Note: the PDK is modified. The flow below ran on IHP SG13G2 with a modified .lib file, in which the cells' delays, pin capacitances and power were randomly rescaled. The results are therefore not those of the original IHP SG13G2. The other PDK files (.lef, .gds, wire RC) are unchanged.

===== src/rtl/mem_access_sequencer.sv =====
// mem_access_sequencer
//   Arbitrates between the instruction-fetch port and the load/store port.
//   Each transaction loads the MAR, then drives the memory read or write
//   strobe until mem_ready or a timeout, and then returns read data and an
//   error flag to the requester that owns it with a one-cycle done pulse.
//
// Ports
//   clk, reset                 clock and synchronous active-high reset
//   if_req, if_addr, if_done   fetch request, address and completion pulse
//   ls_req, ls_we, ls_addr,
//   ls_wdata, ls_done          data request (we=1 store), address, store
//                              data and completion pulse
//   rsp_rdata, rsp_err         response data and timeout flag, valid with
//                              the done pulse and held until the next one
//   busy                       high whenever a transaction is in progress
//   mar_load, mar_addr         MAR load strobe and address
//   mem_rd, mem_wr, mem_wdata  memory strobes and store data
//   mem_rdata, mem_ready       memory read data and completion handshake
module mem_access_sequencer #(
  parameter int DATA_WIDTH     = 32,
  parameter int TIMEOUT_CYCLES = 16
) (
  input  logic                  clk,
  input  logic                  reset,
  input  logic                  if_req,
  input  logic [DATA_WIDTH-1:0] if_addr,
  output logic                  if_done,
  input  logic                  ls_req,
  input  logic                  ls_we,
  input  logic [DATA_WIDTH-1:0] ls_addr,
  input  logic [DATA_WIDTH-1:0] ls_wdata,
  output logic                  ls_done,
  output logic [DATA_WIDTH-1:0] rsp_rdata,
  output logic                  rsp_err,
  output logic                  busy,
  output logic                  mar_load,
  output logic [DATA_WIDTH-1:0] mar_addr,
  output logic                  mem_rd,
  output logic                  mem_wr,
  output logic [DATA_WIDTH-1:0] mem_wdata,
  input  logic [DATA_WIDTH-1:0] mem_rdata,
  input  logic                  mem_ready
);

  localparam int CNT_W = $clog2(TIMEOUT_CYCLES + 1);
  localparam logic [CNT_W-1:0] CNT_LAST = CNT_W'(TIMEOUT_CYCLES - 1);

  typedef enum logic [1:0] {IDLE, LOAD_MAR, ACCESS, RESP} state_t;

  state_t                  state;
  logic                    last_ls;   // 1 = data port won the previous grant
  logic                    own_ls;    // owner of the current transaction
  logic                    we_q;
  logic [DATA_WIDTH-1:0]   wdata_q;
  logic [CNT_W-1:0]        cnt;
  logic                    grant_ls;

  // A lone requester always wins; on a tie the port that lost last time wins.
  assign grant_ls = ls_req && (!if_req || !last_ls);

  always_ff @(posedge clk) begin
    if (reset) begin
      state     <= IDLE;
      last_ls   <= 1'b1;
      own_ls    <= 1'b0;
      we_q      <= 1'b0;
      wdata_q   <= '0;
      cnt       <= '0;
      if_done   <= 1'b0;
      ls_done   <= 1'b0;
      rsp_rdata <= '0;
      rsp_err   <= 1'b0;
      busy      <= 1'b0;
      mar_load  <= 1'b0;
      mar_addr  <= '0;
      mem_rd    <= 1'b0;
      mem_wr    <= 1'b0;
      mem_wdata <= '0;
    end else begin
      if_done  <= 1'b0;
      ls_done  <= 1'b0;
      mar_load <= 1'b0;
      case (state)
        IDLE: begin
          if (if_req || ls_req) begin
            state    <= LOAD_MAR;
            busy     <= 1'b1;
            own_ls   <= grant_ls;
            last_ls  <= grant_ls;
            we_q     <= grant_ls && ls_we;
            wdata_q  <= ls_wdata;
            // mar_addr doubles as the latched address; it holds until the
            // next grant.
            mar_load <= 1'b1;
            mar_addr <= grant_ls ? ls_addr : if_addr;
          end
        end
        LOAD_MAR: begin
          state  <= ACCESS;
          cnt    <= '0;
          mem_rd <= !we_q;
          mem_wr <= we_q;
          if (we_q) mem_wdata <= wdata_q;
        end
        ACCESS: begin
          if (mem_ready) begin
            state   <= RESP;
            mem_rd  <= 1'b0;
            mem_wr  <= 1'b0;
            rsp_err <= 1'b0;
            // Stores leave the previous read data in place.
            if (!we_q) rsp_rdata <= mem_rdata;
            if (own_ls) ls_done <= 1'b1;
            else        if_done <= 1'b1;
          end else if (cnt == CNT_LAST) begin
            state     <= RESP;
            mem_rd    <= 1'b0;
            mem_wr    <= 1'b0;
            rsp_err   <= 1'b1;
            rsp_rdata <= '0;
            if (own_ls) ls_done <= 1'b1;
            else        if_done <= 1'b1;
          end else begin
            cnt <= cnt + 1'b1;
          end
        end
        RESP: begin
          state <= IDLE;
          busy  <= 1'b0;
        end
        default: begin
          state <= IDLE;
          busy  <= 1'b0;
        end
      endcase
    end
  end

endmodule

===== config.mk =====
export PLATFORM = ihp-sg13g2
export DESIGN_NAME = mem_access_sequencer
export DESIGN_NICKNAME = d
export VERILOG_FILES = /design/src/rtl/mem_access_sequencer.sv
export SDC_FILE = /design/constraint.sdc
export NUM_CORES = 1
export LEC_CHECK = 0
export BUFFER_PORTS_ARGS = -buffer_cell sg13g2_buf_2
export CELL_PAD_IN_SITES_DETAIL_PLACEMENT = 1
export CELL_PAD_IN_SITES_GLOBAL_PLACEMENT = 2
export CORE_MARGIN = 25
export CORE_UTILIZATION = 35
export CTS_BUF_LIST = sg13g2_buf_2 sg13g2_buf_4 sg13g2_buf_8
export DETAILED_ROUTE_END_ITERATION = 10
export HOLD_SLACK_MARGIN = 0.03
export LIB_FILES = /design/modified/sg13g2_stdcell_typ_1p20V_25C.lib
export PLACE_DENSITY = 0.89
export SETUP_SLACK_MARGIN = 0.05
export SLEW_MARGIN = 20
export SYNTH_ARGS = -nofsm -noshare
export SYNTH_HDL_FRONTEND = slang
export SYNTH_SLANG_ARGS = --single-unit

===== constraint.sdc =====
create_clock -name clk -period 2.1 [get_ports clk]
set_clock_uncertainty 0.05 [all_clocks]
set_input_delay 0.21 -clock clk [delete_from_list [all_inputs] [get_ports clk]]
set_output_delay 0.21 -clock clk [all_outputs]
set_load 0.01 [all_outputs]

===== ihp-sg13g2_excerpts/config.mk =====
# Some lines of ihp-sg13g2/config.mk
# The design's config.mk overrides what is set with ?=.
export DONT_USE_CELLS += \
sg13g2_lgcp_1 \
sg13g2_sighold \
sg13g2_slgcp_1 \
sg13g2_dfrbp_2
export MIN_ROUTING_LAYER    ?= Metal2
export MAX_ROUTING_LAYER    ?= Metal5

===== ihp-sg13g2_excerpts/tech.lef =====
# Some lines of ihp-sg13g2/lef/sg13g2_tech.lef
LAYER Metal2
  TYPE ROUTING ;
  DIRECTION VERTICAL ;
  PITCH 0.48 ;
  WIDTH 0.20 ;
END Metal2
LAYER Metal3
  TYPE ROUTING ;
  DIRECTION HORIZONTAL ;
  PITCH 0.42 ;
  WIDTH 0.20 ;
END Metal3
LAYER Metal4
  TYPE ROUTING ;
  DIRECTION VERTICAL ;
  PITCH 0.48 ;
  WIDTH 0.20 ;
END Metal4
LAYER Metal5
  TYPE ROUTING ;
  DIRECTION HORIZONTAL ;
  PITCH 0.42 ;
  WIDTH 0.20 ;
END Metal5
# Some lines of ihp-sg13g2/lef/sg13g2_stdcell.lef
SITE CoreSite
  CLASS CORE ;
  SIZE 0.48 BY 3.78 ;
END CoreSite

===== ihp-sg13g2_excerpts/setRC.tcl =====
# Some lines of ihp-sg13g2/setRC.tcl
# kohm/um and pF/um, for estimates until the routed wires are extracted.
set_layer_rc -layer Metal2 -resistance 2.53519E-03 -capacitance 1.69121E-04
set_layer_rc -layer Metal3 -resistance 1.54329E-03 -capacitance 1.82832E-04
set_layer_rc -layer Metal4 -resistance 6.31424E-04 -capacitance 1.66454E-04
set_layer_rc -layer Metal5 -resistance 6.84051E-04 -capacitance 8.57431E-05
set_wire_rc -signal -resistance 2.07259E-03 -capacitance 1.73072E-04
set_wire_rc -clock -resistance 2.48603E-03 -capacitance 1.44812E-04

===== ihp-sg13g2_excerpts/modified/cells.lib =====
/* Modified .lib (not the original IHP SG13G2 values) */
/* An excerpt, not the whole library; the values are the modified ones that the flow read. It holds,
   for a selection of cell families, the type with the most instances after synthesis. Some cells of
   the worst setup path after layout are included. Delay tables are given for some arcs of that
   path, cut to the rows and columns near its slews and loads. The other tables are samples, cut to
   their first index points. Everything else is left out. */
/* /design/modified/sg13g2_stdcell_typ_1p20V_25C.lib (modified) */
library (sg13g2_stdcell_typ_1p20V_25C) {
  delay_model : table_lookup;
  capacitive_load_unit (1,pf);
  leakage_power_unit : "1pW";
  time_unit : "1ns";
  voltage_unit : "1V";
  nom_voltage : 1.2;
  power_lut_template (POWER_7x7ds1) {
    variable_1 : input_transition_time;
    variable_2 : total_output_net_capacitance;
  }
  lu_table_template (TIMING_DELAY_7x7ds1) {
    variable_1 : input_net_transition;
    variable_2 : total_output_net_capacitance;
  }
  power_lut_template (passive_POWER_7x1ds1) {
    variable_1 : input_transition_time;
  }
  cell (sg13g2_a21oi_1) {
    area : 9.072;
    cell_leakage_power : 120.201;
    pin (Y) {
      direction : "output";
      function : "!((A1*A2)+B1)";
      internal_power () {
        related_pin : "B1";
        rise_power (POWER_7x7ds1) {
          index_1 ("0.0186, 0.0966");
          index_2 ("0.001, 0.0234");
          values ( \
            "0.00326307, 0.00391413", \
            "0.00317658, 0.00355201" \
          );
        }
      }
    }
    pin (A1) {
      direction : "input";
      capacitance : 0.00253169;
    }
    pin (A2) {
      direction : "input";
      capacitance : 0.00256157;
    }
    pin (B1) {
      direction : "input";
      capacitance : 0.00241776;
    }
  }
  cell (sg13g2_a21oi_2) {
    area : 14.5152;
    pin (Y) {
      direction : "output";
      function : "!((A1*A2)+B1)";
      timing () {
        related_pin : "A2";
        timing_sense : negative_unate;
        timing_type : combinational;
        cell_fall (TIMING_DELAY_7x7ds1) {
          index_1 ("0.0966, 0.174");
          index_2 ("0.001, 0.0468");
          values ( \
            "0.0762576, 0.194596", \
            "0.0961666, 0.230414" \
          );
        }
      }
    }
    pin (A1) {
      direction : "input";
      capacitance : 0.00488295;
    }
    pin (A2) {
      direction : "input";
      capacitance : 0.00510744;
    }
    pin (B1) {
      direction : "input";
      capacitance : 0.00473769;
    }
  }
  cell (sg13g2_and3_1) {
    area : 12.7008;
    cell_leakage_power : 102.663;
    pin (X) {
      direction : "output";
      function : "(A*B*C)";
      timing () {
        related_pin : "A";
        timing_sense : positive_unate;
        timing_type : combinational;
        cell_rise (TIMING_DELAY_7x7ds1) {
          index_1 ("0.0186, 0.0966, 0.174");
          index_2 ("0.001, 0.0234, 0.039");
          values ( \
            "0.141144, 0.259848, 0.328869", \
            "0.191069, 0.310574, 0.380048", \
            "0.227413, 0.349328, 0.418837" \
          );
        }
      }
    }
    pin (A) {
      direction : "input";
      capacitance : 0.0019525;
    }
    pin (B) {
      direction : "input";
      capacitance : 0.0019361;
    }
    pin (C) {
      direction : "input";
      capacitance : 0.00194231;
    }
  }
  cell (sg13g2_buf_1) {
    area : 7.2576;
    cell_leakage_power : 78.3251;
    pin (X) {
      direction : "output";
      function : "A";
      timing () {
        related_pin : "A";
        timing_sense : positive_unate;
        timing_type : combinational;
        cell_fall (TIMING_DELAY_7x7ds1) {
          index_1 ("0.0186, 0.0966, 0.174, 0.3294, 0.6408");
          index_2 ("0.001, 0.0234, 0.039");
          values ( \
            "0.0663999, 0.135943, 0.179895", \
            "0.107706, 0.179091, 0.223127", \
            "0.13283, 0.205965, 0.250138", \
            "0.167234, 0.245182, 0.289236", \
            "0.212524, 0.298963, 0.34306" \
          );
        }
      }
    }
    pin (A) {
      direction : "input";
      capacitance : 0.00181071;
    }
  }
  cell (sg13g2_dfrbpq_1) {
    area : 48.9888;
    cell_leakage_power : 423.728;
    pin (Q) {
      direction : "output";
      function : "IQ";
      timing () {
        related_pin : "CLK";
        timing_sense : non_unate;
        timing_type : rising_edge;
        cell_rise (TIMING_DELAY_7x7ds1) {
          index_1 ("0.0186, 0.0966");
          index_2 ("0.001, 0.0234");
          values ( \
            "0.239157, 0.338981", \
            "0.296641, 0.397344" \
          );
        }
      }
    }
    pin (CLK) {
      direction : "input";
      capacitance : 0.00196647;
      internal_power () {
        rise_power (passive_POWER_7x1ds1) {
          index_1 ("0.0186, 0.0966, 0.174");
          values ( \
            "0.0163493, 0.0157775, 0.0158166" \
          );
        }
      }
    }
    pin (D) {
      direction : "input";
      capacitance : 0.00100793;
    }
    pin (RESET_B) {
      direction : "input";
      capacitance : 0.00361153;
    }
    ff (IQ,IQN) {
      clear : "RESET_B'";
      clocked_on : "CLK";
      next_state : "D";
    }
  }
  cell (sg13g2_inv_1) {
    area : 5.4432;
    cell_leakage_power : 64.2633;
    pin (Y) {
      direction : "output";
      function : "!(A)";
      timing () {
        related_pin : "A";
        timing_sense : negative_unate;
        timing_type : combinational;
        cell_rise (TIMING_DELAY_7x7ds1) {
          index_1 ("0.0186, 0.0966");
          index_2 ("0.001, 0.0234, 0.039");
          values ( \
            "0.0324922, 0.134137, 0.202456", \
            "0.0629368, 0.201259, 0.2723" \
          );
        }
      }
    }
    pin (A) {
      direction : "input";
      capacitance : 0.00260938;
    }
  }
  cell (sg13g2_mux2_2) {
    area : 19.9584;
    cell_leakage_power : 204.133;
    pin (X) {
      direction : "output";
      function : "(!S*A0)+(S*A1)";
      timing () {
        related_pin : "A0";
        timing_sense : positive_unate;
        timing_type : combinational;
        cell_rise (TIMING_DELAY_7x7ds1) {
          index_1 ("0.0186, 0.0966, 0.174");
          index_2 ("0.001, 0.0468");
          values ( \
            "0.166521, 0.31036", \
            "0.236225, 0.380891", \
            "0.286863, 0.434567" \
          );
        }
      }
    }
    pin (A0) {
      direction : "input";
      capacitance : 0.00180185;
    }
    pin (A1) {
      direction : "input";
      capacitance : 0.00186893;
    }
    pin (S) {
      direction : "input";
      capacitance : 0.00327742;
    }
  }
  cell (sg13g2_nand2_1) {
    area : 7.2576;
    cell_leakage_power : 47.9349;
    pin (Y) {
      direction : "output";
      function : "!(A*B)";
      internal_power () {
        related_pin : "B";
        rise_power (POWER_7x7ds1) {
          index_1 ("0.0186, 0.0966");
          index_2 ("0.001, 0.0234");
          values ( \
            "0.00304986, 0.00328054", \
            "0.00281134, 0.0030677" \
          );
        }
      }
    }
    pin (A) {
      direction : "input";
      capacitance : 0.00204901;
    }
    pin (B) {
      direction : "input";
      capacitance : 0.00211447;
    }
  }
  cell (sg13g2_nand3_1) {
    area : 9.072;
    pin (Y) {
      direction : "output";
      function : "!(A*B*C)";
      timing () {
        related_pin : "C";
        timing_sense : negative_unate;
        timing_type : combinational;
        cell_rise (TIMING_DELAY_7x7ds1) {
          index_1 ("0.0966, 0.174");
          index_2 ("0.001, 0.0234, 0.039");
          values ( \
            "0.104981, 0.237306, 0.312876", \
            "0.134775, 0.297837, 0.38081" \
          );
        }
      }
    }
    pin (A) {
      direction : "input";
      capacitance : 0.00204464;
    }
    pin (B) {
      direction : "input";
      capacitance : 0.00213674;
    }
    pin (C) {
      direction : "input";
      capacitance : 0.00211521;
    }
  }
  cell (sg13g2_nand3b_1) {
    area : 12.7008;
    pin (Y) {
      direction : "output";
      function : "!(!A_N*B*C)";
      timing () {
        related_pin : "B";
        timing_sense : negative_unate;
        timing_type : combinational;
        cell_fall (TIMING_DELAY_7x7ds1) {
          index_1 ("0.0186, 0.0966, 0.174");
          index_2 ("0.001, 0.0234");
          values ( \
            "0.0955935, 0.327114", \
            "0.137747, 0.384096", \
            "0.166627, 0.436968" \
          );
        }
      }
    }
    pin (A_N) {
      direction : "input";
      capacitance : 0.00157802;
    }
    pin (B) {
      direction : "input";
      capacitance : 0.00211089;
    }
    pin (C) {
      direction : "input";
      capacitance : 0.00212279;
    }
  }
  cell (sg13g2_nor2_1) {
    area : 7.2576;
    cell_leakage_power : 56.388;
    pin (Y) {
      direction : "output";
      function : "!(A+B)";
      timing () {
        related_pin : "A";
        timing_sense : negative_unate;
        timing_type : combinational;
        cell_rise (TIMING_DELAY_7x7ds1) {
          index_1 ("0.0186, 0.0966");
          index_2 ("0.001, 0.0234");
          values ( \
            "0.0658582, 0.27148", \
            "0.103009, 0.320343" \
          );
        }
      }
    }
    pin (A) {
      direction : "input";
      capacitance : 0.0022197;
    }
    pin (B) {
      direction : "input";
      capacitance : 0.00213091;
    }
  }
  cell (sg13g2_o21ai_1) {
    area : 9.072;
    cell_leakage_power : 141.837;
    pin (Y) {
      direction : "output";
      function : "!((A1+A2)*B1)";
      timing () {
        related_pin : "A1";
        timing_sense : negative_unate;
        timing_type : combinational;
        cell_rise (TIMING_DELAY_7x7ds1) {
          index_1 ("0.0186, 0.0966");
          index_2 ("0.001, 0.0234");
          values ( \
            "0.0782046, 0.261644", \
            "0.111558, 0.299557" \
          );
        }
      }
    }
    pin (A1) {
      direction : "input";
      capacitance : 0.00225894;
    }
    pin (A2) {
      direction : "input";
      capacitance : 0.0022382;
    }
    pin (B1) {
      direction : "input";
      capacitance : 0.00215045;
    }
  }
  cell (sg13g2_or3_1) {
    area : 12.7008;
    cell_leakage_power : 154.842;
    pin (X) {
      direction : "output";
      function : "(A+B+C)";
      timing () {
        related_pin : "B";
        timing_sense : positive_unate;
        timing_type : combinational;
        cell_fall (TIMING_DELAY_7x7ds1) {
          index_1 ("0.174, 0.3294");
          index_2 ("0.0234, 0.039, 0.0648");
          values ( \
            "0.391169, 0.450458, 0.54202", \
            "0.445537, 0.5056, 0.597988" \
          );
        }
      }
    }
    pin (A) {
      direction : "input";
      capacitance : 0.00186785;
    }
    pin (B) {
      direction : "input";
      capacitance : 0.00181989;
    }
    pin (C) {
      direction : "input";
      capacitance : 0.00173022;
    }
  }
  cell (sg13g2_tiehi) {
    area : 7.2576;
    cell_leakage_power : 59.8081;
    pin (L_HI) {
      direction : "output";
      function : "1";
    }
  }
}

Results with the modified .lib:
# The excerpt's cells in the synthesized netlist
# synth_cells_by_type
cell	count	total_area_um2
dfrbpq_1	145	7103.4
a21oi_1	140	1270.1
nand2_1	136	987.0
o21ai_1	39	353.8
nand3_1	37	335.7
and3_1	33	419.1
a21oi_2	30	435.5
buf_1	27	196.0
nor2_1	12	87.1
inv_1	4	21.8
nand3b_1	2	25.4
mux2_2	1	20.0
or3_1	1	12.7
tiehi	1	7.3
types not in the excerpt (16)	102	1499.3
total	710	12773.9

# Cell delays on the worst setup path of the routed design
# Extracted parasitics: loads include the wires, and delays are computed at the effective capacitance, not at the whole load.
# layout_path_start
kind	register -> register
launch_clk_at_ns	0.3711
# layout_arcs
cell	pins	edges	input_wire_delay_ns	in_slew_ns	load_pF	arc_delay_ns
dfrbpq_1	CLK to Q	rise to rise	0.0000	0.0292	0.0203	0.3332
nand3b_1	B to Y	rise to fall	0.0001	0.1374	0.0124	0.2842
or3_1	B to X	fall to fall	0.0002	0.2264	0.0339	0.4492
buf_1	A to X	fall to fall	0.0006	0.1925	0.0165	0.1878
buf_1	A to X	fall to fall	0.0003	0.0791	0.0236	0.1699
nand3_1	C to Y	fall to rise	0.0004	0.1004	0.0066	0.1398
a21oi_2	A2 to Y	rise to fall	0.0000	0.1015	0.0019	0.0798
# layout_capture
t_arrival_ns	2.0164
t_required_ns	2.2268
setup_slack_ns	0.2103

Results with the modified .lib:
==> flow_summary_export.csv <==
group,metric,value,unit
run_status,status,"finished, violations left",
run_status,failed_checks,"fanout limit",
logic_synthesis,synth-xor-area-share,0,%
pwr,p_leak,1130,nW
logic_synthesis,yosys-mux-area-fraction,0.156,%
critical_path,reg2reg_from,"cnt[2]$_SDFFE_PP0P_",
logic_synthesis,syn_inst,710,
critical_path,reg2reg_to,"rsp_rdata[23]$_SDFFE_PP0P_",
critical_path,cp_data_required_time,2.23,ns
timing,slew_viol_final,0,
logic_synthesis,syn_area,12800,µm²
cells_and_area,area_delta_synth_final,37.7,%
global_routing,grt_max_degree,17,
critical_path,reg2reg_depth,6,
cells_and_area,final_common_cell,"buf_2",
cells_and_area,final_nets,1343,
timing,rsz0062_at_grt,"no",
floorplanning,dieArea,58100,µm²
logic_synthesis,ys_ff_latch,145,
timing,setup_viol,0,
clock_tree,clk_pin_slew,0.03,ns
clock_tree,cts_buffers,49,
pwr,cellPowerDensity,624,nW/µm²
clock_tree,postCtsSetupRepairBufs,0,
logic_synthesis,synth_top_area_share,55.6,%
logic_synthesis,syn_avg_cell_area,18.0,µm²
timing,drv_fanout,1,
cells_and_area,fillers,2482,
critical_path,arrival,2.02,ns
floorplanning,io_pins,237,
route,wl_metal4,418,µm
route,antenna_left,0,
timing,period_needed,1.89,ns
floorplanning,die_h,241,µm
route,vias,6320,
logic_synthesis,synth.area.top_cells,"dfrbpq_1 (56%), a21oi_1 (9.9%), nand2_1 (7.7%), buf_8 (3.7%), a21oi_2 (3.4%)",
route,drt_iter0_drc,313,
placed_design,place_inst,1116,
flow_run,drv_cap,0,
floorplanning,taps,0,
global_routing,grt_pass1_vias,6848,
route,drc,0,
critical_path,cp-end-kind,"register",
route,viasPerCell,5.17,
global_routing,grt_util_all_layers,7.47,%
placed_design,dp_hpwl,26.7,mm
placed_design,port_buffers,236,
logic_synthesis,ys_warn_count,1,
global_routing,antenna_found_initial,0,
clock_tree,clock_path_buffers,3,
logic_synthesis,yosys.area_share.simple,16.2,%
timing,final_hold_viol_count,0,
timing,fin_tns_setup,0,ns
floorplanning,initial_core_util,35.5,%
placed_design,place_congestion,0.555,
logic_synthesis,yosysSeqAreaShare,55.6,%
global_routing,overflow,0,
floorplanning,std_cell_rows,50,
critical_path,cp-endpoint,"rsp_rdata[23]$_SDFFE_PP0P_",
clock_tree,cts_tree,"built",
timing,period_share,90.0,%
cells_and_area,layout.cells.non_filler,1222,
route,routedWlPerCell,27.3,µm
route,first_pass_iters,4,
critical_path,crit_path_start_kind,"register",
clock_tree,clock_latency,0.38,ns
critical_path,regToRegSetupSlack,0.21,ns
critical_path,cp_max_fo,8,
logic_synthesis,yosys.area.top_type,"dfrbpq_1",
floorplanning,fp.dieW,241,µm
pwr,ir_worst_vdd,6.27,mV
min_path,hp-class,"in2reg",
route,wl_metal3,13.8,mm
clock_tree,htreeDepth,5,
route,drt_wl_total,33.4,mm
floorplanning,coreArea,36000,µm²
logic_synthesis,synthDistinctLibCells,30,
critical_path,path_class,"reg2reg",
cells_and_area,num_antenna_cells,0,
route,top_layer_used,"Metal4",
logic_synthesis,synth_compound_area_share,19.3,%
cells_and_area,drive_gt1_share,28.1,%
cells_and_area,final_cell_mix,"buf_2 (259), dfrbpq_1 (145), tiehi (145), a21oi_1 (140), nand2_1 (136)",
logic_synthesis,synth_comb_area_leader,"compound AO/OA/AOI/OAI gates",
critical_path,crit_start,"cnt[2]$_SDFFE_PP0P_",
clock_tree,cts.sinks,145,
timing,worst-slew-pin-transition,0.389,ns
route,drt-metal2-wl,19.2,mm
global_routing,grt_pass1_wl,49.6,mm
timing,slew_headroom,84.5,%
timing,fmax,529,MHz
clock_tree,root_buffer,"buf_8",
## stage by stage
| stage | utilization (%) | power, mW | hold slack [ns] | worst slack, ns | instance area, µm² |
|---|---|---|---|---|---|
| global route | 48.8 | 11.3 | 0.0321 | 0.0501 | 17600 |
| CTS | 48.5 | 11.0 | 0.0300 | 0.176 | 17500 |
| detailed placement | 43.3 | 6.87 | 0.367 | 0.223 | 15600 |
| global placement | 43.3 | 6.85 | 0.360 | 0.286 | 15600 |
| floorplan | - | 6.53 | 0.310 | 0.578 | 13800 |
| finish | 48.8 | 11.0 | 0.0486 | 0.210 | 17600 |
## cells by family after synthesis
family	after synthesis
compound gates	245
buf+inv	77
flops	145
mux	1
other cells	1
simple gates	241
## synth_stat cells, drive strengths merged
cell type  number
nand3b          2
nor2           13
nor3            3
nand2b          5
nor4            2
inv             4
o21ai          39
nand2         136
nor2b           2
buf            73
tiehi           1
nand3          37
or3             1
and3           33
a21oi         170
dfrbpq        145
a221oi          2
and2            5
a22oi          33
and4            2
a21o            1
mux2            1
## power breakdown
| part | total [mW] | internal [mW] | switching, mW |
|---|---|---|---|
| Clock | 4.08 | 3.34 | 0.740 |
| Sequential | 5.97 | 5.91 | 0.0620 |
| Combinational | 0.929 | 0.552 | 0.377 |
| Total | 11.0 | 9.80 | 1.18 |
## worst min path at each step
stage	from	endpoint	slack, ns	cells past startpoint
after floorplan	ls_wdata[0]	wdata_q[0]$_SDFFE_PP0P_	0.31	2
after global placement	rsp_err$_SDFFE_PP0P_	rsp_err$_SDFFE_PP0P_	0.36	2
after detailed placement	rsp_err$_SDFFE_PP0P_	rsp_err$_SDFFE_PP0P_	0.37	2
after CTS	if_addr[27]	mar_addr[27]$_SDFFE_PP0P_	0.03	3
after global routing	mem_rdata[5]	rsp_rdata[5]$_SDFFE_PP0P_	0.03	3
final	ls_wdata[28]	wdata_q[28]$_SDFFE_PP0P_	0.05	3
## critical path: stages, from the launching register on
cell and delay, ns:
dfrbpq_1 0.33, nand3b_1 0.28, or3_1 0.45, buf_1 0.19, buf_1 0.17, nand3_1 0.14, a21oi_2 0.08
## per-layer routing
layer,track usage (%),vias to the layer above
Metal1,-,3467
Metal2,19.8,2798
Metal3,11.0,55
Metal4,0,0
Metal5,0,-
## timing repair
action / CTS / global route
hold buffers: 35 / 7
endpoints found under the hold margin: 35 / 7
endpoints found under the setup margin: 0 / 10
gates resized for setup: 0 / 1
## area by class of cell
class                           instances  area, µm²  area share (%)
Tie cell                              145       1050            5.98
Inverter                                4       21.8           0.124
Multi-Input combinational cell        487       4560            25.9
Sequential cell                       145       7100            40.4
Timing Repair Buffer                  377       3560            20.2
Clock buffer                           64       1290            7.34
## sequential cells by signal, indices dropped and copies added (netlist names)
register and cells:
cnt 5, own_ls 1, last_ls 1, if_done 1
busy 1, state 2, rsp_err 1, mem_rd 1
ls_done 1, mar_addr 32, mar_load 1, mem_wr 1
we_q 1, wdata_q 32, rsp_rdata 32, mem_wdata 32
Power figures use the tool's default switching activity.
